Note: the PDK is modified. The flow below ran on ASAP7 with modified .lib files, in which the cells' delays, pin capacitances and power were randomly rescaled. The results are therefore not those of the original ASAP7. The other PDK files (.lef, .gds, wire RC) are unchanged.

===== config.mk =====
export PLATFORM = asap7
export DESIGN_NAME = pipelined_shifter
export DESIGN_NICKNAME = d
export VERILOG_FILES = /design/src/rtl/pipelined_shifter.sv
export SDC_FILE = /design/constraint.sdc
export NUM_CORES = 1
export LEC_CHECK = 0
export ABC_AREA = 1
export ABC_CLOCK_PERIOD_IN_PS = 160
export BUFFER_PORTS_ARGS = -buffer_cell BUFx2_ASAP7_75t_R
export CORE_AREA = 3 3 20.9 21.1
export CORNER = TC
export DETAILED_ROUTE_END_ITERATION = 16
export DIE_AREA = 0 0 23.9 24.1
export GPL_TIMING_DRIVEN = 0
export PLACE_DENSITY = 0.5
export SYNTH_ARGS = -nofsm -noshare
export SYNTH_HDL_FRONTEND = slang
export SYNTH_SLANG_ARGS = --single-unit
export TC_NLDM_LIB_FILES = /design/modified/asap7sc7p5t_AO_RVT_TT_nldm_211120.lib /design/modified/asap7sc7p5t_INVBUF_RVT_TT_nldm_220122.lib /design/modified/asap7sc7p5t_OA_RVT_TT_nldm_211120.lib /design/modified/asap7sc7p5t_SIMPLE_RVT_TT_nldm_211120.lib /design/modified/asap7sc7p5t_SEQ_RVT_TT_nldm_220123.lib
export TNS_END_PERCENT = 5

===== constraint.sdc =====
# times in ps, capacitances in fF
create_clock -name clk -period 160 [get_ports clk]
set_input_delay 24 -clock clk [delete_from_list [all_inputs] [get_ports clk]]
set_output_delay 24 -clock clk [all_outputs]
set_load 1 [all_outputs]

===== src/rtl/pipelined_shifter.sv =====
// Pipelined XLEN-bit funnel shifter with valid/ready handshake, tag passthrough and flush.
// Define SHIFTER_ROTATE_EN to enable ROL/ROR (ops 100/101); otherwise those ops pass in_a through.
module pipelined_shifter #(
  parameter int XLEN   = 32,
  parameter int STAGES = 2,
  parameter int TAG_W  = 5
) (
  input  logic                    clk,
  input  logic                    rst_n,
  input  logic                    flush,
  input  logic                    in_valid,
  output logic                    in_ready,
  input  logic [XLEN-1:0]         in_a,
  input  logic [$clog2(XLEN)-1:0] in_shamt,
  input  logic [2:0]              in_op,
  input  logic [TAG_W-1:0]        in_tag,
  output logic                    out_valid,
  input  logic                    out_ready,
  output logic [XLEN-1:0]         out_y,
  output logic [TAG_W-1:0]        out_tag
);
  localparam int L  = $clog2(XLEN);
  localparam int G  = (L + STAGES - 1) / STAGES;
  localparam int FW = 2 * XLEN;

  logic [FW-1:0] w_f0;
  logic [L-1:0]  w_amt0;
  logic          w_adv;
  logic          w_accept;

  // The op is fully resolved here into funnel contents plus a right-shift amount.
  // Left ops pre-shift the funnel right by one so that ~shamt gives a total of XLEN-shamt.
  always_comb begin
    w_f0   = {{XLEN{1'b0}}, in_a};
    w_amt0 = '0;
    case (in_op)
      3'b000: begin
        w_f0   = {1'b0, in_a, {(XLEN-1){1'b0}}};
        w_amt0 = ~in_shamt;
      end
      3'b001: w_amt0 = in_shamt;
      3'b011: begin
        w_f0   = {{XLEN{in_a[XLEN-1]}}, in_a};
        w_amt0 = in_shamt;
      end
`ifdef SHIFTER_ROTATE_EN
      3'b100: begin
        w_f0   = {1'b0, in_a, in_a[XLEN-1:1]};
        w_amt0 = ~in_shamt;
      end
      3'b101: begin
        w_f0   = {in_a, in_a};
        w_amt0 = in_shamt;
      end
`endif
      default: w_amt0 = '0;
    endcase
  end

  assign w_adv    = ~out_valid | out_ready;
  assign in_ready = w_adv & ~flush;
  assign w_accept = in_valid & in_ready;

  for (genvar gs = 0; gs < STAGES; gs++) begin : g_stage
    logic [FW-1:0]    w_chain [G+1];
    logic [L-1:0]     w_amt_in;
    logic             w_valid_in;
    logic [TAG_W-1:0] w_tag_in;
    logic             w_unused_amt;
    logic [FW-1:0]    r_data;
    logic [L-1:0]     r_amt;
    logic [TAG_W-1:0] r_tag;
    logic             r_valid;

    if (gs == 0) begin : g_first
      assign w_chain[0] = w_f0;
      assign w_amt_in   = w_amt0;
      assign w_valid_in = w_accept;
      assign w_tag_in   = in_tag;
    end else begin : g_next
      assign w_chain[0] = g_stage[gs-1].r_data;
      assign w_amt_in   = g_stage[gs-1].r_amt;
      assign w_valid_in = g_stage[gs-1].r_valid;
      assign w_tag_in   = g_stage[gs-1].r_tag;
    end

    // Global level index J runs MSB-first; trailing slots past the last level are wires.
    for (genvar gk = 0; gk < G; gk++) begin : g_level
      localparam int J = gs * G + gk;
      if (J < L) begin : g_mux
        localparam int B = L - 1 - J;
        assign w_chain[gk+1] = w_amt_in[B] ? (w_chain[gk] >> (2**B)) : w_chain[gk];
      end else begin : g_thru
        assign w_chain[gk+1] = w_chain[gk];
      end
    end

    assign w_unused_amt = ^w_amt_in;

    always_ff @(posedge clk or negedge rst_n) begin
      if (!rst_n) begin
        r_valid <= 1'b0;
        r_data  <= '0;
        r_amt   <= '0;
        r_tag   <= '0;
      end else begin
        if (flush) begin
          r_valid <= 1'b0;
        end else if (w_adv) begin
          r_valid <= w_valid_in;
        end
        if (w_adv) begin
          r_data <= w_chain[G];
          r_amt  <= w_amt_in;
          r_tag  <= w_tag_in;
        end
      end
    end
  end

  assign out_valid = g_stage[STAGES-1].r_valid;
  assign out_y     = g_stage[STAGES-1].r_data[XLEN-1:0];
  assign out_tag   = g_stage[STAGES-1].r_tag;

  logic w_unused;
  assign w_unused = ^{g_stage[STAGES-1].r_data[FW-1:XLEN], g_stage[STAGES-1].r_amt};
endmodule

===== asap7_excerpts/config.mk =====
# Excerpt of asap7/config.mk
# A value set with ?= is a default, which the design's own settings replace.
export DONT_USE_CELLS          = *x1p*_ASAP7* *xp*_ASAP7*
export DONT_USE_CELLS          += SDF* ICG*
export PLACE_DENSITY ?= 0.60
export MIN_ROUTING_LAYER       ?= M2
export MIN_CLK_ROUTING_LAYER   ?= M4
export MAX_ROUTING_LAYER       ?= M7

===== asap7_excerpts/tech.lef =====
# Excerpt of asap7/lef/asap7_tech_1x_201209.lef
LAYER M1
  TYPE ROUTING ;
  DIRECTION VERTICAL ;
  PITCH 0.036 ;
  WIDTH 0.018 ;
END M1
LAYER M2
  TYPE ROUTING ;
  DIRECTION HORIZONTAL ;
  WIDTH 0.018 ;
  PITCH 0.045 0.036 ;
END M2
LAYER M3
  TYPE ROUTING ;
  DIRECTION VERTICAL ;
  PITCH 0.036 ;
  WIDTH 0.018 ;
END M3
LAYER M4
  TYPE ROUTING ;
  DIRECTION HORIZONTAL ;
  PITCH 0.048 ;
  WIDTH 0.024 ;
END M4
LAYER M5
  TYPE ROUTING ;
  DIRECTION VERTICAL ;
  PITCH 0.048 ;
  WIDTH 0.024 ;
END M5
LAYER M6
  TYPE ROUTING ;
  DIRECTION HORIZONTAL ;
  PITCH 0.064 ;
  WIDTH 0.032 ;
END M6
LAYER M7
  TYPE ROUTING ;
  DIRECTION VERTICAL ;
  PITCH 0.064 ;
  WIDTH 0.032 ;
  TYPE ROUTING ;
  DIRECTION VERTICAL ;
END M7
# Excerpt of asap7/lef/asap7sc7p5t_28_R_1x_220121a.lef
SITE asap7sc7p5t
  CLASS CORE ;
  SIZE 0.054 BY 0.270 ;
END asap7sc7p5t

===== asap7_excerpts/setRC.tcl =====
# Excerpt of asap7/setRC.tcl
# Resistance in kohm and capacitance in fF, per um of wire. Final timing uses extracted values instead.
set_layer_rc -layer M2 -resistance 4.62311E-02 -capacitance 1.84542E-01
set_layer_rc -layer M3 -resistance 3.63251E-02 -capacitance 1.53955E-01
set_layer_rc -layer M4 -resistance 2.03083E-02 -capacitance 1.89434E-01
set_layer_rc -layer M5 -resistance 1.93005E-02 -capacitance 1.71593E-01
set_layer_rc -layer M6 -resistance 1.18619E-02 -capacitance 1.76146E-01
set_layer_rc -layer M7 -resistance 1.25311E-02 -capacitance 1.47030E-01
set_wire_rc -signal -resistance 3.23151E-02 -capacitance 1.73323E-01
set_wire_rc -clock -resistance 5.13971E-02 -capacitance 1.44549E-01

===== asap7_excerpts/modified/cells.lib =====
/* modified .lib (not the original values) */
/* Excerpt of the modified library that the flow read. It holds, for a selection of cell families,
   the type with the most total area after synthesis (run 1). Some cells of the worst setup path
   after synthesis (run 1) are included. Delay tables are given for some arcs of that path, cut to
   the rows and columns near its slews and loads. The other tables are samples, cut to their first
   index points. All files have the units and conditions of the first. Everything else is left out.
   */
/* /design/modified/asap7sc7p5t_AO_RVT_TT_nldm_211120.lib (modified) */
library (asap7sc7p5t_AO_RVT_TT_nldm_211120) {
  delay_model : table_lookup;
  capacitive_load_unit (1,ff);
  leakage_power_unit : "1pW";
  time_unit : "1ps";
  voltage_unit : "1V";
  nom_voltage : 0.7;
  lu_table_template (delay_template_7x7_x1) {
    variable_1 : input_net_transition;
    variable_2 : total_output_net_capacitance;
  }
  power_lut_template (power_template_7x7_x1) {
    variable_1 : input_transition_time;
    variable_2 : total_output_net_capacitance;
  }
  cell (AOI211x1_ASAP7_75t_R) {
    area : 0.17496;
    pin (Y) {
      direction : output;
      function : "(!A1 * !B * !C) + (!A2 * !B * !C)";
      timing () {
        related_pin : "A2";
        timing_sense : negative_unate;
        timing_type : combinational;
        cell_fall (delay_template_7x7_x1) {
          index_1 ("10, 20");
          index_2 ("0.72, 1.44, 2.88");
          values ( \
            "9.33723, 11.7589, 16.5104", \
            "11.1055, 13.5288, 18.3385" \
          );
        }
      }
    }
    pin (A1) {
      direction : input;
      capacitance : 0.574946;
      rise_capacitance : 0.569353;
      fall_capacitance : 0.574946;
    }
    pin (A2) {
      direction : input;
      capacitance : 0.633541;
      rise_capacitance : 0.622492;
      fall_capacitance : 0.633541;
    }
    pin (B) {
      direction : input;
      capacitance : 0.61647;
      rise_capacitance : 0.606874;
      fall_capacitance : 0.61647;
    }
    pin (C) {
      direction : input;
      capacitance : 0.674933;
      rise_capacitance : 0.674933;
      fall_capacitance : 0.674457;
    }
  }
  cell (AOI21x1_ASAP7_75t_R) {
    area : 0.11664;
    leakage_power () {
      value : 185.36;
    }
    pin (Y) {
      direction : output;
      function : "(!A1 * !B) + (!A2 * !B)";
      internal_power () {
        related_pin : "B";
        when : "(!A1 * !A2)";
        rise_power (power_template_7x7_x1) {
          index_1 ("5, 10");
          index_2 ("0.36, 0.72");
          values ( \
            "0.360193, 0.365798", \
            "0.352035, 0.359006" \
          );
        }
      }
    }
    pin (A1) {
      direction : input;
      capacitance : 0.778764;
      rise_capacitance : 0.769181;
      fall_capacitance : 0.778764;
    }
    pin (A2) {
      direction : input;
      capacitance : 0.674302;
      rise_capacitance : 0.674302;
      fall_capacitance : 0.673725;
    }
    pin (B) {
      direction : input;
      capacitance : 0.794059;
      rise_capacitance : 0.794059;
      fall_capacitance : 0.79268;
    }
  }
}
/* /design/modified/asap7sc7p5t_INVBUF_RVT_TT_nldm_220122.lib (modified) */
library (asap7sc7p5t_INVBUF_RVT_TT_nldm_211120) {
  lu_table_template (delay_template_7x7_x1) {
    variable_1 : input_net_transition;
    variable_2 : total_output_net_capacitance;
  }
  cell (BUFx2_ASAP7_75t_R) {
    area : 0.0729;
    leakage_power () {
      value : 165.075;
    }
    pin (Y) {
      direction : output;
      function : "A";
      timing () {
        related_pin : "A";
        timing_sense : positive_unate;
        timing_type : combinational;
        cell_rise (delay_template_7x7_x1) {
          index_1 ("5, 10, 20");
          index_2 ("1.44, 2.88, 5.76");
          values ( \
            "10.7976, 12.9117, 16.7211", \
            "11.9311, 14.0007, 17.88", \
            "13.9909, 16.0744, 19.8671" \
          );
        }
      }
    }
    pin (A) {
      direction : input;
      capacitance : 0.502222;
      rise_capacitance : 0.502222;
      fall_capacitance : 0.502176;
    }
  }
  cell (BUFx3_ASAP7_75t_R) {
    area : 0.08748;
    pin (Y) {
      direction : output;
      function : "A";
      timing () {
        related_pin : "A";
        timing_sense : positive_unate;
        timing_type : combinational;
        cell_rise (delay_template_7x7_x1) {
          index_1 ("5, 10");
          index_2 ("1.44, 2.88");
          values ( \
            "9.66162, 11.1781", \
            "10.778, 12.287" \
          );
        }
      }
    }
    pin (A) {
      direction : input;
      capacitance : 0.591815;
      rise_capacitance : 0.591815;
      fall_capacitance : 0.591792;
    }
  }
  cell (BUFx6f_ASAP7_75t_R) {
    area : 0.1458;
    pin (Y) {
      direction : output;
      function : "A";
      timing () {
        related_pin : "A";
        timing_sense : positive_unate;
        timing_type : combinational;
        cell_rise (delay_template_7x7_x1) {
          index_1 ("5, 10, 20");
          index_2 ("5.76, 11.52");
          values ( \
            "10.7796, 13.4586", \
            "11.8669, 14.5498", \
            "13.9433, 16.6151" \
          );
        }
      }
    }
    pin (A) {
      direction : input;
      capacitance : 1.1307;
      rise_capacitance : 1.12959;
      fall_capacitance : 1.1307;
    }
  }
  cell (INVx1_ASAP7_75t_R) {
    area : 0.04374;
    leakage_power () {
      value : 83.3888;
    }
    pin (Y) {
      direction : output;
      function : "!A";
      timing () {
        related_pin : "A";
        timing_sense : negative_unate;
        timing_type : combinational;
        cell_rise (delay_template_7x7_x1) {
          index_1 ("10, 20");
          index_2 ("0.72, 1.44, 2.88");
          values ( \
            "9.04733, 12.0805, 18.0054", \
            "12.0569, 15.8793, 22.0112" \
          );
        }
      }
    }
    pin (A) {
      direction : input;
      capacitance : 0.402953;
      rise_capacitance : 0.402953;
      fall_capacitance : 0.402771;
    }
  }
}
/* /design/modified/asap7sc7p5t_OA_RVT_TT_nldm_211120.lib (modified) */
library (asap7sc7p5t_OA_RVT_TT_nldm_211120) {
  lu_table_template (delay_template_7x7_x1) {
    variable_1 : input_net_transition;
    variable_2 : total_output_net_capacitance;
  }
  cell (OA22x2_ASAP7_75t_R) {
    area : 0.1458;
    leakage_power () {
      value : 221.366;
    }
    pin (Y) {
      direction : output;
      function : "(A1 * B1) + (A1 * B2) + (A2 * B1) + (A2 * B2)";
      timing () {
        related_pin : "A1";
        timing_sense : positive_unate;
        timing_type : combinational;
        cell_rise (delay_template_7x7_x1) {
          index_1 ("5, 10, 20");
          index_2 ("1.44, 2.88");
          values ( \
            "23.6206, 27.588", \
            "25.2246, 29.1792", \
            "28.8428, 32.7873" \
          );
        }
      }
    }
    pin (A1) {
      direction : input;
      capacitance : 0.383064;
      rise_capacitance : 0.378404;
      fall_capacitance : 0.383064;
    }
    pin (A2) {
      direction : input;
      capacitance : 0.410104;
      rise_capacitance : 0.410104;
      fall_capacitance : 0.409694;
    }
    pin (B1) {
      direction : input;
      capacitance : 0.350106;
      rise_capacitance : 0.35005;
      fall_capacitance : 0.350106;
    }
    pin (B2) {
      direction : input;
      capacitance : 0.388261;
      rise_capacitance : 0.388261;
      fall_capacitance : 0.383503;
    }
  }
}
/* /design/modified/asap7sc7p5t_SIMPLE_RVT_TT_nldm_211120.lib (modified) */
library (asap7sc7p5t_SIMPLE_RVT_TT_nldm_211120) {
  lu_table_template (delay_template_7x7_x1) {
    variable_1 : input_net_transition;
    variable_2 : total_output_net_capacitance;
  }
  power_lut_template (power_template_7x7_x1) {
    variable_1 : input_transition_time;
    variable_2 : total_output_net_capacitance;
  }
  cell (AND2x2_ASAP7_75t_R) {
    area : 0.08748;
    leakage_power () {
      value : 146.79;
    }
    pin (Y) {
      direction : output;
      function : "(A * B)";
    }
    pin (A) {
      direction : input;
      capacitance : 0.449493;
      rise_capacitance : 0.449493;
      fall_capacitance : 0.437196;
    }
    pin (B) {
      direction : input;
      capacitance : 0.489479;
      rise_capacitance : 0.489203;
      fall_capacitance : 0.489479;
    }
  }
  cell (AND4x2_ASAP7_75t_R) {
    area : 0.11664;
    pin (Y) {
      direction : output;
      function : "(A * B * C * D)";
      timing () {
        related_pin : "B";
        timing_sense : positive_unate;
        timing_type : combinational;
        cell_rise (delay_template_7x7_x1) {
          index_1 ("10, 20, 40");
          index_2 ("2.88, 5.76, 11.52");
          values ( \
            "23.6483, 28.1906, 35.8843", \
            "24.9572, 29.4849, 37.177", \
            "27.7689, 32.2579, 39.944" \
          );
        }
      }
    }
    pin (A) {
      direction : input;
      capacitance : 0.552515;
      rise_capacitance : 0.551615;
      fall_capacitance : 0.552515;
    }
    pin (B) {
      direction : input;
      capacitance : 0.512574;
      rise_capacitance : 0.512574;
      fall_capacitance : 0.502406;
    }
    pin (C) {
      direction : input;
      capacitance : 0.510275;
      rise_capacitance : 0.510275;
      fall_capacitance : 0.498884;
    }
    pin (D) {
      direction : input;
      capacitance : 0.526209;
      rise_capacitance : 0.526209;
      fall_capacitance : 0.514409;
    }
  }
  cell (NAND2x1_ASAP7_75t_R) {
    area : 0.08748;
    leakage_power () {
      value : 80.2872;
    }
    pin (Y) {
      direction : output;
      function : "(!A) + (!B)";
      timing () {
        related_pin : "A";
        timing_sense : negative_unate;
        timing_type : combinational;
        cell_rise (delay_template_7x7_x1) {
          index_1 ("5, 10");
          index_2 ("0.72, 1.44, 2.88");
          values ( \
            "9.6507, 12.4074, 17.7842", \
            "11.246, 14.0932, 19.4521" \
          );
        }
      }
    }
    pin (A) {
      direction : input;
      capacitance : 0.722834;
      rise_capacitance : 0.722834;
      fall_capacitance : 0.696399;
    }
    pin (B) {
      direction : input;
      capacitance : 0.722942;
      rise_capacitance : 0.721855;
      fall_capacitance : 0.722942;
    }
  }
  cell (NOR2x1_ASAP7_75t_R) {
    area : 0.08748;
    leakage_power () {
      value : 141.969;
    }
    pin (Y) {
      direction : output;
      function : "(!A * !B)";
      timing () {
        related_pin : "B";
        timing_sense : negative_unate;
        timing_type : combinational;
        cell_fall (delay_template_7x7_x1) {
          index_1 ("10, 20");
          index_2 ("0.72, 1.44");
          values ( \
            "6.79567, 8.65628", \
            "8.76158, 11.1256" \
          );
        }
      }
      internal_power () {
        related_pin : "B";
        rise_power (power_template_7x7_x1) {
          index_1 ("5, 10");
          index_2 ("0.72, 1.44");
          values ( \
            "0.244047, 0.24883", \
            "0.23631, 0.243669" \
          );
        }
      }
    }
    pin (A) {
      direction : input;
      capacitance : 0.911238;
      rise_capacitance : 0.877006;
      fall_capacitance : 0.911238;
    }
    pin (B) {
      direction : input;
      capacitance : 0.925634;
      rise_capacitance : 0.925634;
      fall_capacitance : 0.923386;
    }
  }
  cell (OR3x1_ASAP7_75t_R) {
    area : 0.08748;
    leakage_power () {
      value : 104.714;
    }
    pin (Y) {
      direction : output;
      function : "(A) + (B) + (C)";
      timing () {
        related_pin : "A";
        timing_sense : positive_unate;
        timing_type : combinational;
        cell_rise (delay_template_7x7_x1) {
          index_1 ("5, 10");
          index_2 ("0.72, 1.44");
          values ( \
            "8.64806, 10.6372", \
            "9.73726, 11.7227" \
          );
        }
      }
    }
    pin (A) {
      direction : input;
      capacitance : 0.520528;
      rise_capacitance : 0.520528;
      fall_capacitance : 0.518683;
    }
    pin (B) {
      direction : input;
      capacitance : 0.486695;
      rise_capacitance : 0.476734;
      fall_capacitance : 0.486695;
    }
    pin (C) {
      direction : input;
      capacitance : 0.486946;
      rise_capacitance : 0.476056;
      fall_capacitance : 0.486946;
    }
  }
  cell (TIEHIx1_ASAP7_75t_R) {
    area : 0.04374;
    leakage_power () {
      value : 1.29771;
    }
    pin (H) {
      direction : output;
      function : "1";
    }
  }
}
/* /design/modified/asap7sc7p5t_SEQ_RVT_TT_nldm_220123.lib (modified) */
library (asap7sc7p5t_SEQ_RVT_TT_nldm_220123) {
  lu_table_template (delay_template_7x7) {
    variable_1 : input_net_transition;
    variable_2 : total_output_net_capacitance;
  }
  power_lut_template (passive_power_template_7x1) {
    variable_1 : input_transition_time;
  }
  cell (DFFASRHQNx1_ASAP7_75t_R) {
    area : 0.37908;
    leakage_power () {
      value : 447.26;
    }
    pin (QN) {
      direction : output;
      function : "IQN";
      timing () {
        related_pin : "CLK";
        timing_sense : non_unate;
        timing_type : rising_edge;
        cell_rise (delay_template_7x7) {
          index_1 ("5, 10");
          index_2 ("0.72, 1.44");
          values ( \
            "31.2845, 34.4483", \
            "32.3365, 35.4993" \
          );
        }
      }
    }
    pin (CLK) {
      direction : input;
      capacitance : 0.384206;
      rise_capacitance : 0.384206;
      fall_capacitance : 0.38271;
      internal_power () {
        when : "(!D * !RESETN * !SETN * !QN)";
        rise_power (passive_power_template_7x1) {
          index_1 ("5, 10, 20");
          values ( \
            "0.285705, 0.282596, 0.277374" \
          );
        }
      }
    }
    pin (D) {
      direction : input;
      capacitance : 0.466194;
      rise_capacitance : 0.466194;
      fall_capacitance : 0.463767;
    }
    pin (RESETN) {
      direction : input;
      capacitance : 0.614026;
      rise_capacitance : 0.614026;
      fall_capacitance : 0.611979;
    }
    pin (SETN) {
      direction : input;
      capacitance : 0.895944;
      rise_capacitance : 0.894109;
      fall_capacitance : 0.895944;
    }
    ff (IQN,IQNN) {
      clear : "!SETN";
      clocked_on : "CLK";
      next_state : "!D";
      preset : "!RESETN";
    }
  }
}

Results with the modified .lib:
* After elaboration in Yosys (flattened, before gate mapping) *
Cells that the tools add are included.

word-level totals
  output and inout port bits = 39
  bits of input ports = 50
  register bits after elaboration = 81
  logic and storage cells = 29

cells by class
  bitwise gates (word level) = 6
  multiplexer cells = 11
  reductions and logical operators = 3
  eq/ne operators = 2

operator list
  kind                number
  $pmux 63 s2         1
  $mux 47             1
  $mux 39             1
  $mux 35             1
  $mux 33             1
  $mux 32             1
  $pmux 5 s2          1
  $not 5->5           1
  $mux 1              4
  $eq 3x1->1 const B  1
  $eq 3x2->1 const B  1
  $logic_not 3->1     1
  $and 1x1->1         2
  $not 1->1           2
  $reduce_bool 2->1   1
  $reduce_or 2->1     1
  $or 1x1->1          1

* Logic depth before layout (Yosys ltp) *
Gate-level depths: netlist (run 1).

  word-level depth = 6
  gate-level depth with buffers = 12
  depth with buffers taken out = 10

* Worst setup path before layout (run 1) *
Ideal clock, no wire load.

  path kind = input to register
  start point = in in_op[0]
  end point = reg g_stage[0].r_data[22]
  path buffers = 4
  required time = 149.0 ps
  stages = 10
  arrival time = 143.7 ps
  path slack = 5.3 ps
  setup time = 11.0 ps
  cells stage by stage = BUFx6f -> BUFx2 -> AND4x2 -> BUFx6f -> NOR2x1 -> AOI21x1 -> AOI211x1 -> INVx1 -> AO21x1 -> BUFx3

on the way
  word-level cells in the longest chain between the ends = 6
  elaborated cells between the ends (all ways) = 9
  classes of those cells = 2 x eq/ne; 5 x mux; 2 x reduce/logical

RTL lines
  item                                      line  source
  start, declared                           15    input logic [2:0] in_op,
  $eq 3x2->1 or $eq 3x1->1 (tied branches)  36    case (in_op)
  $reduce_or 2->1 (no source line)          -
  $pmux 5 s2                                36
  $mux 47                                   92    assign w_chain[gk+1] = w_amt_in[B] ? (w_chain[gk] >> (2**B)) : w_chain[gk];
  $mux 39                                   92
  $mux 35 (*)                               92
  end signal, assigned                      113   r_data <= w_chain[G];
  end, declared                             70    logic [FW-1:0] r_data;

Mark *: on every way between the ends. The rest lies on a longest branch, timed or not.
A chain may end at the register's enable or synchronous reset.

* Worst setup path in the final report (run 1) *
  start point = reg g_stage[0].r_amt[1]
  end point = reg g_stage[1].r_data[6]

on the way
  word-level cells in the longest chain between the ends = 2

RTL lines
  item                    line  source
  start, declared         71    logic [L-1:0] r_amt;
  start signal, assigned  114   r_amt <= w_amt_in;
  $mux 33                 92
  $mux 32                 92
  end signal, assigned    113
  end, declared           70

No other way between the ends.

* Use of the excerpt's cells after synthesis (run 1) *
instances and area
  library cell      number  area (sq um)
  DFFASRHQNx1       81      30.705
  AOI21x1           176     20.529
  NOR2x1            93      8.136
  AOI211x1          46      8.048
  BUFx2             95      6.926
  OA22x2            30      4.374
  INVx1             99      4.330
  AND2x2            45      3.937
  NAND2x1           33      2.887
  BUFx3             23      2.012
  BUFx6f            5       0.729
  OR3x1             4       0.350
  AND4x2            1       0.117
  TIEHIx1           1       0.044
  other types (16)  171     16.854
  total             903     109.977

* Cell delays on the worst setup path before layout (run 1) *
Ideal clock, no wire load.

start of the path
  path kind = input to register
  input arrival = 24.0 ps

arcs
  library cell  timing arc  transitions  input slew (ps)  load capacitance (fF)  arc delay (ps)
  BUFx6f        A->Y        rise->rise   0.0              7.27                   10.4
  BUFx2         A->Y        rise->rise   9.4              5.15                   16.9
  AND4x2        B->Y        rise->rise   16.6             3.24                   25.1
  BUFx6f        A->Y        rise->rise   14.8             8.60                   14.2
  NOR2x1        B->Y        rise->fall   10.7             0.67                   6.8
  AOI21x1       A2->Y       fall->rise   8.2              2.59                   10.5
  AOI211x1      A2->Y       rise->fall   16.7             0.40                   9.5
  INVx1         A->Y        fall->rise   10.7             0.40                   7.9
  AO21x1        A2->Y       rise->rise   7.7              0.59                   9.7
  BUFx3         A->Y        rise->rise   5.6              0.47                   8.8

at the end point
  arrival time = 143.7 ps
  required time = 149.0 ps
  path slack = 5.3 ps

Results with the modified .lib:
==> results of run 1 <==
[cells in the final DEF, fill, tap and decap left out]
cell type      n
BUFx4          9
NAND2x1       33
OA22x2        30
OR2x2          2
AOI22x1       16
BUFx3         29
AO221x1        2
NAND2x2        1
AOI211x1      46
INVx1         96
AND4x2         1
AND4x1         8
AND2x2        45
INVx5          3
NOR2x1        93
AND3x1        15
DFFASRHQNx1   81
INVx3          3
OA211x2        1
BUFx2        175
OR4x1          1
AO21x1        62
BUFx6f         6
INVx4          3
OR3x1          4
BUFx4f         3
INVx2         24
OAI21x1       29
AOI21x1      176
TIEHIx1       81
OA21x2         5
NOR2x2         1
NOR3x2         1
INVx6          1
[report_power, final]
| part | total, mW | leakage, nW | internal [mW] | switching [mW] |
|---|---|---|---|---|
| Combinational | 1.10 | 92.4 | 0.651 | 0.452 |
| Sequential | 0.758 | 22.1 | 0.701 | 0.0570 |
| Clock | 0.362 | 2.59 | 0.168 | 0.194 |
[critical path, delay by kind of cell (launching register included)]
kind            cells  cell delay, ps
flops               1              36
simple gates        1              13
buf+inv             3              40
compound gates      3              52
[per-stage QoR]
stage	setup WS, ps	TNS, ps	utilization	instances	area [µm²]
floorplan	5.30	0	-	983	113
global placement	-28.3	-1072	0.388	1201	124
detailed placement	-29.0	-1099	0.388	1201	124
CTS	-1.47	-12.9	0.393	1217	125
global route	-2.01	-2.45	0.394	1218	125
finish	5.16	0	0.394	1218	125
[synthesized netlist by cell type (all sizes together)]
library cell / number / area, µm²
AND4: 9 / 0.933
NAND2: 34 / 3.03
AND3: 15 / 1.31
BUF: 126 / 10.0
OAI21: 29 / 3.38
DFFASRHQN: 81 / 30.7
OR2: 2 / 0.175
AOI22: 16 / 2.33
NOR2: 94 / 8.28
AOI21: 176 / 20.5
AO21: 62 / 5.42
OR3: 4 / 0.350
OR4: 1 / 0.102
AND2: 45 / 3.94
NOR3: 1 / 0.292
INV: 123 / 5.79
TIEHI: 1 / 0.0437
AOI211: 46 / 8.05
OA211: 1 / 0.117
OA21: 5 / 0.510
AO221: 2 / 0.292
OA22: 30 / 4.37
[routing by layer]
metal / up-vias / routed length [µm]
M5: 0 / 94
M3: 352 / 1420
M4: 53 / 277
M7: - / 0
M1: 3240 / -
M6: 0 / 0
M2: 4611 / 1250
[state kept, by name, summed over array words and instances (netlist names)]
register	flops
g_stage.r_valid	1
g_stage.r_tag	5
g_stage.r_data	67
g_stage.r_amt	2
out_tag	5
out_valid	1
[worst max path at each step]
stage          slack [ps]                                 to                       startpoint
5_1_grt                -2                           in_ready            out_valid$_DFFE_PN0P_
2_1_floorplan           5  g_stage[0].r_data[22]$_DFFE_PN0P_                         in_op[0]
4_1_cts                -1  g_stage[1].r_data[19]$_DFFE_PN0P_  g_stage[0].r_amt[1]$_DFFE_PN0P_
3_5_place_dp          -29  g_stage[0].r_data[29]$_DFFE_PN0P_                         in_op[2]
6_report                5   g_stage[1].r_data[6]$_DFFE_PN0P_  g_stage[0].r_amt[1]$_DFFE_PN0P_
3_3_place_gp          -28  g_stage[0].r_data[21]$_DFFE_PN0P_                         in_op[2]
[cell type report]
cell class,instances,area (µm²)
Buffer,126,10.1
Clock buffer,9,0.919
Clock inverter,7,0.656
Fill cell,1794,193
Inverter,123,5.85
Multi-Input combinational cell,572,63.4
Sequential cell,81,30.7
Tap cell,132,3.85
Tie cell,81,3.54
Timing Repair Buffer,87,6.42
[cell families after synthesis]
group / count (synthesis) / share of synthesized area
other cells: 1 / 0.000398
buf+inv: 249 / 0.144
simple gates: 205 / 0.167
flops: 81 / 0.279
compound gates: 367 / 0.409
[timing repair]
action	in CTS	in global routing
endpoints found under the setup margin	62	38
gates resized for setup	7	3
pin swaps	0	0
cloned	0	0
hold buffers	0	0
setup buffers	0	1
==> impl_results.rst, run 1 <==
.. list-table::
   :header-rows: 1

   * - Metric
     - Value
   * - Arrival time of data at the critical path endpoint
     - 183 ps
   * - Total GRT Usage
     - 0.0643
   * - Minimum clock period
     - 155 ps
   * - Run status
     - finished, final reports clean
   * - Number of buffers on the longest clock path
     - 2
   * - Clock transition time at the flip-flop clock pins of the worst setup and hold paths
     - 16 ps
   * - Most heavily used metal layer in global routing
     - M2
   * - Clock Latency Late Sink
     - 40 ps
   * - Number of primary I/O pins
     - 89
   * - Fraction of the yosys area taken by sequential cells
     - 0.279
   * - Max Clock Freq
     - 6.46 GHz
   * - Clock tree skew after final layout
     - 2.88 ps
   * - Pwr per Cell Area
     - 17700 mW/mm²
   * - Cell at the slowest stage of the critical path
     - DFFASRHQNx1
   * - Hold Path Depth
     - 3
   * - Sequence of cells on the critical path
     - BUFx6f, BUFx2, AND2x2, AO21x1, OAI21x1, OA22x2, BUFx2
   * - GR Overflow Total
     - 0
   * - R2R cell count
     - 7
   * - Data required time at the worst endpoint
     - 188 ps
   * - Via count of the first global-routing pass
     - 7539
   * - Y dimension of the die
     - 24.1 µm
   * - Detailed Route Iter0 Violations
     - 120
   * - Final weighted congestion in routability-driven placement
     - 0.574
   * - Routed Antenna Nets
     - 0
   * - TritonCTS clock tree
     - done
   * - M3 Use GR
     - 0.123
   * - Total Routed Length
     - 3.05 mm
   * - Flop-to-flop setup slack
     - 5 ps
   * - M2 routing resource usage after global routing
     - 0.149
   * - Post-synthesis cell count
     - 903
   * - Library cells used by synthesis
     - 30
   * - Clock buffer count from CTS
     - 9
   * - Share of the cycle needed by the critical path after routing
     - 0.968
   * - Endpoints failing hold
     - 0
   * - Sum of net half-perimeters after detailed placement
     - 2.57 mm
   * - Per-instance average area after synthesis
     - 0.122 µm²
   * - Hold_ws
     - 5.39 ps
   * - M4 routing resource usage after global routing
     - 0.0237
   * - Slew Limit Headroom
     - 0.323
   * - Largest stage delay, worst path
     - 36 ps
   * - Die outline width
     - 23.9 µm
   * - Worst hold path class
     - in2reg
   * - First-pass GRT wire length
     - 4.59 mm
   * - Routed length per placed instance
     - 2.50 µm
   * - Post-detailed-route via-to-cell ratio
     - 6.78
   * - Number of buffers inserted by port buffering
     - 86
   * - DRC errors left
     - 0
   * - Least-Margin Pin Slew
     - 217 ps
   * - CTS sink count
     - 81
   * - Drt pass-1 iters
     - 4
   * - Total via count after detailed routing
     - 8256
   * - Final Max Slew Viols
     - 0
   * - Reg2reg start
     - g_stage[0].r_amt[1]$_DFFE_PN0P_
   * - Start-to-end type of the worst setup path
     - reg2reg
   * - Peak VDD IR
     - 4.41 mV
   * - Effective utilization at floorplan
     - 0.345
   * - Clk root buf
     - BUFx4
   * - Setup-failing EPs final
     - 0
   * - Reg-to-Reg End
     - g_stage[1].r_data[6]$_DFFE_PN0P_
   * - Critical path capture point type
     - flip-flop
   * - Count of synthesis-stage warnings from yosys
     - 1
   * - Placeable Area
     - 319 µm²
   * - Leakage power
     - 117 nW
   * - Synth-to-layout area growth
     - 14.1%
   * - RSZ-0062 raised after global routing
     - true
   * - Fraction of final layout cells with drive strength greater than 1
     - 0.316
   * - H-Tree Level Count
     - 3
   * - Combined area of all synthesized cells
     - 110 µm²
   * - Number of nets in the layout
     - 1131
   * - Max-cap viol count
     - 0
   * - Total of flip-flops plus latches after synthesis
     - 81
   * - FP Rows
     - 66
   * - Number of diodes
     - 0
   * - Largest net degree at the start of global routing
     - 82
   * - Startpoint class of the critical path
     - flip-flop
   * - Worst-case hold path end point
     - g_stage[0].r_tag[2]$_DFFE_PN0P_
   * - Final Power
     - 2.22 mW
   * - Largest driver fanout on the critical path
     - 10
   * - Most frequent cell on the critical path
     - BUFx2
   * - Min-Delay Startpoint
     - in_tag[2]
   * - Full die area
     - 576 µm²
No activity file was read; power rests on OpenSTA's default activity.
==> inputs of run 2 (changes only) <==
--- a/config.mk
+++ b/config.mk
@@ -6,7 +6,7 @@
 export NUM_CORES = 1
 export LEC_CHECK = 0
 export ABC_AREA = 1
-export ABC_CLOCK_PERIOD_IN_PS = 160
+export ABC_CLOCK_PERIOD_IN_PS = 170
 export BUFFER_PORTS_ARGS = -buffer_cell BUFx2_ASAP7_75t_R
 export CORE_AREA = 3 3 20.9 21.1
 export CORNER = TC
@@ -14,6 +14,7 @@
 export DIE_AREA = 0 0 23.9 24.1
 export GPL_TIMING_DRIVEN = 0
 export PLACE_DENSITY = 0.5
+export SETUP_SLACK_MARGIN = 30.0
 export SYNTH_ARGS = -nofsm -noshare
 export SYNTH_HDL_FRONTEND = slang
 export SYNTH_SLANG_ARGS = --single-unit
==> constraint.sdc (replaced) <==
# times in ps, capacitances in fF
create_clock -name clk -period 170 [get_ports clk]
set_input_delay 25.5 -clock clk [delete_from_list [all_inputs] [get_ports clk]]
set_output_delay 25.5 -clock clk [all_outputs]
set_load 1 [all_outputs]
Results with the modified .lib:
==> run 2 against run 1 <==
Net effect: flip-flop and latch count unchanged; total power fell by 4.6%; routed wire length rose by 1.4%; clock-buffer cell count unchanged; highest routed layer unchanged; combinational power is 4% lower; fmax up 3.2%; largest cell class unchanged.
==> impl_results.rst, run 2 (synthesis results as in run 1) <==
.. list-table::
   :header-rows: 1

   * - Metric
     - Value
   * - Run status
     - finished, final reports clean
   * - Largest net degree at the start of global routing
     - 82
   * - Number of hold buffers added after CTS
     - 0
   * - Routed length per placed instance
     - 2.52 µm
   * - Share of the cycle needed by the critical path after routing
     - 0.882
   * - Commonest non-fill, non-tap cell in the layout
     - AOI21x1
   * - Worst path top cell family by delay
     - compound AO/OA/AOI/OAI gates
   * - Number of nets in the layout
     - 1140
   * - Final weighted congestion in routability-driven placement
     - 0.562
   * - Leakage power
     - 123 nW
   * - Total Routed Length
     - 3.09 mm
   * - Endpoints failing hold
     - 0
   * - Arrival time of data at the critical path endpoint
     - 179 ps
   * - Via count of the first global-routing pass
     - 7517
   * - Pwr per Cell Area
     - 16600 mW/mm²
   * - Fraction of final layout cells with drive strength greater than 1
     - 0.324
   * - Die outline width
     - 23.9 µm
   * - Number of buffers inserted by port buffering
     - 86
   * - Final Max Slew Viols
     - 0
   * - FP Rows
     - 66
   * - Sequence of cells on the critical path
     - BUFx6f, BUFx6f, AND2x2, AO21x1, OAI21x1, OA22x2, BUFx2
   * - Flop-to-flop setup slack
     - 20 ps
   * - Reg2reg start
     - g_stage[0].r_amt[1]$_DFFE_PN0P_
   * - R2R cell count
     - 7
   * - Final cell count without fillers
     - 1227
   * - GR Overflow Total
     - 0
   * - Routed length on M3
     - 1.48 mm
   * - H-Tree Level Count
     - 3
   * - Max-cap viol count
     - 0
   * - Start-to-end type of the worst setup path
     - reg2reg
   * - DRC errors left
     - 0
   * - Number of cells in the design after placement
     - 1201
   * - Worst-case hold path end point
     - g_stage[0].r_tag[4]$_DFFE_PN0P_
   * - Y dimension of the die
     - 24.1 µm
   * - Minimum clock period
     - 150 ps
   * - Least-Margin Pin Slew
     - 224 ps
   * - Layout Utilization
     - 0.401
   * - RSZ-0062 raised after global routing
     - true
   * - Full die area
     - 576 µm²
   * - WP buf/inv
     - 3
   * - Worst hold path class
     - in2reg
   * - Most frequent cell on the critical path
     - BUFx6f
   * - Clk root buf
     - BUFx4
   * - Total GRT Usage
     - 0.0646
   * - Peak VDD IR
     - 3.90 mV
   * - Detailed Route Iter0 Violations
     - 106
   * - Slew Limit Headroom
     - 0.300
   * - Max reg flops
     - 67
   * - Clock transition time at the flip-flop clock pins of the worst setup and hold paths
     - 15 ps
   * - Max Clock Freq
     - 6.67 GHz
   * - Critical path capture point type
     - flip-flop
   * - Hold Path Depth
     - 3
   * - Number of diodes
     - 0
   * - Reg-to-Reg End
     - g_stage[1].r_data[21]$_DFFE_PN0P_
   * - Sum of net half-perimeters after detailed placement
     - 2.59 mm
   * - Total length of routed M4 wires
     - 273 µm
   * - Min-Delay Startpoint
     - in_tag[4]
   * - Number of buffers on the longest clock path
     - 2
   * - Cell at the slowest stage of the critical path
     - DFFASRHQNx1
   * - Post-detailed-route via-to-cell ratio
     - 6.66
   * - Placeable Area
     - 319 µm²
   * - Clock Latency Late Sink
     - 40 ps
   * - Final Power
     - 2.12 mW
   * - Clock buffer count from CTS
     - 9
   * - Drt pass-1 iters
     - 4
   * - Largest Register
     - g_stage.r_data
   * - Routed Antenna Nets
     - 0
   * - TritonCTS clock tree
     - done
   * - Post-route M2 wirelength
     - 1.25 mm
   * - Largest driver fanout on the critical path
     - 10
   * - Startpoint class of the critical path
     - flip-flop
   * - Most frequent cells in the layout
     - AOI21x1, BUFx2, INVx1
   * - Number of primary I/O pins
     - 89
   * - CTS sink count
     - 81
   * - Effective utilization at floorplan
     - 0.345
   * - Area of all placed cells without fillers
     - 128 µm²
   * - Setup-failing EPs final
     - 0
   * - Largest stage delay, worst path
     - 36 ps
   * - Placed Instance Area
     - 124 µm²
   * - Data required time at the worst endpoint
     - 199 ps
   * - Clock tree skew after final layout
     - 2.54 ps
   * - First-pass GRT wire length
     - 4.61 mm
   * - Synth-to-layout area growth
     - 16.2%
   * - Total via count after detailed routing
     - 8172
run 2: cell count changes in the layout (fill, tap and decap cells not counted):
cell	delta
BUFx12f	+2
BUFx2	-18
BUFx3	+11
BUFx4f	+6
BUFx6f	+8
INVx1	-1
INVx2	-2
INVx5	+2
INVx8	+1
NOR2x1	-2
NOR2x2	+2
run 2: repair_timing:
item	CTS	global route
gates cloned	0	1
setup buffers	2	7
pin swaps	11	8
resized for setup	33	21
setup endpoints to repair	75	75
run 2: final cells by class:
type	count	area [µm²]
clock buffers	9	0.919
multi-input cells	572	63.5
repair buffers	96	7.33
well taps	132	3.85
plain buffers	126	11.2
fillers	1810	191
tie cells	81	3.54
inverters	123	6.04
flip-flops and latches	81	30.7
clock inverters	7	0.656
run 2: worst max-delay path by stage:
stage	start	endpoint	slack, ps	cells after the start
2_1_floorplan	in_op[0]	g_stage[0].r_data[20]$_DFFE_PN0P_	21	11
3_3_place_gp	in_op[1]	g_stage[0].r_data[20]$_DFFE_PN0P_	-22	11
3_5_place_dp	in_op[1]	g_stage[0].r_data[20]$_DFFE_PN0P_	-22	11
4_1_cts	out_valid$_DFFE_PN0P_	in_ready	21	4
5_1_grt	g_stage[0].r_amt[1]$_DFFE_PN0P_	g_stage[1].r_data[23]$_DFFE_PN0P_	16	7
6_report	g_stage[0].r_amt[1]$_DFFE_PN0P_	g_stage[1].r_data[21]$_DFFE_PN0P_	20	7
run 2: where the power goes:
group / switching (mW) / leakage (nW) / internal [mW] / total [mW]
registers: 0.0536 / 22.1 / 0.660 / 0.713
logic: 0.429 / 98.5 / 0.633 / 1.06
clock network: 0.187 / 2.59 / 0.158 / 0.345
run 2: worst reg2reg max path, stage by stage (launching register included):
cell	delay (ps)
DFFASRHQNx1	36
BUFx6f	14
BUFx6f	14
AND2x2	12
AO21x1	15
OAI21x1	13
OA22x2	25
BUFx2	10
run 2: metrics by stage:
stage               hold slack, ps  setup TNS (ps)  worst slack, ps
detailed placement            31.5            -513            -21.9
CTS                           4.02               0             20.6
global placement              31.3            -507            -22.5
finish                        6.85               0             20.0
floorplan                     12.6               0             20.7
global route                  2.90               0             16.1
run 2: metal layers:
layer  up-vias  share of wire  global-route usage
M6           0              0                   0
M7           -              0                   0
M5           0          0.026              0.0162
M2        4559           0.41               0.149
M4          43          0.088              0.0229
M1        3258              -                   -
M3         312           0.48               0.126
==> inputs of run 3 (changes only) <==
--- a/config.mk
+++ b/config.mk
@@ -6,7 +6,7 @@
 export NUM_CORES = 1
 export LEC_CHECK = 0
 export ABC_AREA = 1
-export ABC_CLOCK_PERIOD_IN_PS = 170
+export ABC_CLOCK_PERIOD_IN_PS = 190
 export BUFFER_PORTS_ARGS = -buffer_cell BUFx2_ASAP7_75t_R
 export CORE_AREA = 3 3 20.9 21.1
 export CORNER = TC
==> constraint.sdc (replaced) <==
# times in ps, capacitances in fF
create_clock -name clk -period 190 [get_ports clk]
set_input_delay 28.5 -clock clk [delete_from_list [all_inputs] [get_ports clk]]
set_output_delay 28.5 -clock clk [all_outputs]
set_load 1 [all_outputs]
Results with the modified .lib:
==> run 3 against run 2 <==
Net effect: routed wire length shrank 1.5%; combinational power shrank 13%; non-clock buffer count shrank 9; clock power shrank 12%; clock-buffer cell count is the same; total power shrank 12%; worst setup slack gained 12 ps; critical path depth shrank 3.
==> impl_results.rst, run 3 (synthesis results as in run 1) <==
.. list-table::
   :header-rows: 1

   * - Metric
     - Value
   * - H-Tree Level Count
     - 3
   * - Startpoint class of the critical path
     - flip-flop
   * - Final weighted congestion in routability-driven placement
     - 0.574
   * - Share of the cycle needed by the critical path after routing
     - 0.831
   * - Setup-failing EPs final
     - 0
   * - Routed Antenna Nets
     - 0
   * - Hold Path Depth
     - 3
   * - DRC errors left
     - 0
   * - Worst hold path class
     - in2reg
   * - Critical path capture point type
     - primary output
   * - Number of cells on the critical path
     - 4
   * - Reg2reg start
     - out_valid$_DFFE_PN0P_
   * - Drt pass-1 iters
     - 4
   * - Hold_ws
     - 9.89 ps
   * - Most frequent cells in the layout
     - BUFx2, AOI21x1, INVx1
   * - Largest Register
     - g_stage.r_data
   * - Number of diodes
     - 0
   * - Y dimension of the die
     - 24.1 µm
   * - Max reg flops
     - 67
   * - Number of buffers inserted by port buffering
     - 86
   * - Post-detailed-route via-to-cell ratio
     - 6.75
   * - FP Rows
     - 66
   * - Number of buffers on the longest clock path
     - 2
   * - Max Clock Freq
     - 6.34 GHz
   * - RSZ-0062 raised after global routing
     - true
   * - Die outline width
     - 23.9 µm
   * - Clock tree skew after final layout
     - 2.88 ps
   * - Clock Latency Late Sink
     - 40 ps
   * - Largest net degree at the start of global routing
     - 82
   * - Data required time at the worst endpoint
     - 162 ps
   * - First-pass GRT wire length
     - 4.59 mm
   * - Clock buffer count from CTS
     - 9
   * - Cell at the slowest stage of the critical path
     - DFFASRHQNx1
   * - Most frequent cell on the critical path
     - NOR2x1
   * - Placeable Area
     - 319 µm²
   * - Total via count after detailed routing
     - 8217
   * - Clk root buf
     - BUFx4
   * - Number of hold buffers added after CTS
     - 0
   * - Least-Margin Pin Slew
     - 217 ps
   * - Final critical-path setup slack
     - 32.2 ps
   * - Startpoint of the worst setup timing path
     - out_valid$_DFFE_PN0P_
   * - Flop-to-flop setup slack
     - 35 ps
   * - Min-Delay Startpoint
     - in_tag[2]
   * - Full die area
     - 576 µm²
   * - Max-cap viol count
     - 0
   * - R2R cell count
     - 7
   * - Start-to-end type of the worst setup path
     - reg2out
   * - Setup slack at placement
     - -3.49 ps
   * - Number of nets in the layout
     - 1131
   * - Run status
     - finished, final reports clean
   * - Total GRT Usage
     - 0.0643
   * - Final Max Slew Viols
     - 0
   * - Minimum clock period
     - 158 ps
   * - TritonCTS clock tree
     - done
   * - Sequence of cells on the critical path
     - NOR2x1, BUFx3, NOR2x1, BUFx2
   * - Peak VDD IR
     - 3.71 mV
   * - Routed length per placed instance
     - 2.50 µm
   * - Clock transition time at the flip-flop clock pins of the worst setup and hold paths
     - 16 ps
   * - Number of primary I/O pins
     - 89
   * - Via count of the first global-routing pass
     - 7539
   * - CTS sink count
     - 81
   * - Leakage power
     - 117 nW
   * - Largest stage delay, worst path
     - 37 ps
   * - Arrival time of data at the critical path endpoint
     - 129 ps
   * - Commonest non-fill, non-tap cell in the layout
     - BUFx2
   * - Fraction of final layout cells with drive strength greater than 1
     - 0.316
   * - Sum of net half-perimeters after detailed placement
     - 2.57 mm
   * - Synth-to-layout area growth
     - 14.0%
   * - Endpoints failing hold
     - 0
   * - WP buf/inv
     - 2
   * - GR Overflow Total
     - 0
   * - Effective utilization at floorplan
     - 0.345
   * - Slew Limit Headroom
     - 0.323
   * - Largest driver fanout on the critical path
     - 10
   * - Total Routed Length
     - 3.04 mm
   * - Worst path top cell family by delay
     - flip-flops
   * - Detailed Route Iter0 Violations
     - 115
   * - Pwr per Cell Area
     - 14900 mW/mm²
==> run 3: cell count changes in the layout (fill, tap and decap cells not counted), sizes merged <==
cell	before	now
BUF	231	222
==> run 3: what timing repair did <==
action,CTS,global route
endpoints found under the setup margin,62,41
setup buffers,0,1
resized for setup,5,1
endpoints found under the hold margin,0,0
==> run 3: layout make-up <==
type | instances | area (µm²)
Clock buffer | 9 | 0.919
Timing Repair Buffer | 87 | 6.42
Buffer | 126 | 10.0
Tap cell | 132 | 3.85
Tie cell | 81 | 3.54
Fill cell | 1796 | 193
Clock inverter | 7 | 0.656
Inverter | 123 | 5.85
Multi-Input combinational cell | 572 | 63.4
Sequential cell | 81 | 30.7
==> run 3: metrics by stage <==
| stage | TNS (ps) | std cells | cell area, µm² | power (mW) | utilization |
|---|---|---|---|---|---|
| floorplan | 0 | 983 | 113 | 1.37 | - |
| global placement | -17.2 | 1201 | 124 | 1.58 | 0.388 |
| detailed placement | -23.4 | 1201 | 124 | 1.58 | 0.388 |
| CTS | 0 | 1217 | 125 | 1.89 | 0.393 |
| global route | 0 | 1218 | 125 | 1.96 | 0.394 |
| finish | 0 | 1218 | 125 | 1.87 | 0.394 |
==> run 3: path summary, 6_finish.rpt <==
path,endpoint
worst min register to register,g_stage[1].r_data[0]$_DFFE_PN0P_
worst min-delay path,g_stage[0].r_tag[2]$_DFFE_PN0P_
min in group asynchronous,g_stage[0].r_valid$_DFFE_PN0P_
worst max-delay path,in_ready
max in group asynchronous,g_stage[0].r_data[17]$_DFFE_PN0P_
worst max register to register,g_stage[0].r_data[19]$_DFFE_PN0P_
==> run 3: layer usage <==
layer / up-vias / wire length (µm) / part of all wire / global-route usage
M1: 3241 / - / - / -
M2: 4608 / 1250 / 0.41 / 0.149
M3: 317 / 1420 / 0.47 / 0.123
M4: 51 / 274 / 0.090 / 0.0237
M5: 0 / 94 / 0.031 / 0.0179
M6: 0 / 0 / 0 / 0
M7: - / 0 / 0 / 0
==> run 3: where the power goes <==
group / total (mW) / internal, mW / leakage, nW / switching, mW
logic: 0.927 / 0.547 / 92.1 / 0.380
registers: 0.639 / 0.590 / 22.1 / 0.0481
clock network: 0.305 / 0.142 / 2.59 / 0.163
total: 1.87 / 1.28 / 117 / 0.591
==> run 3: worst min-delay path, stage by stage <==
cell    delay (ps)
BUFx2            9
AO21x1          11
BUFx2           10
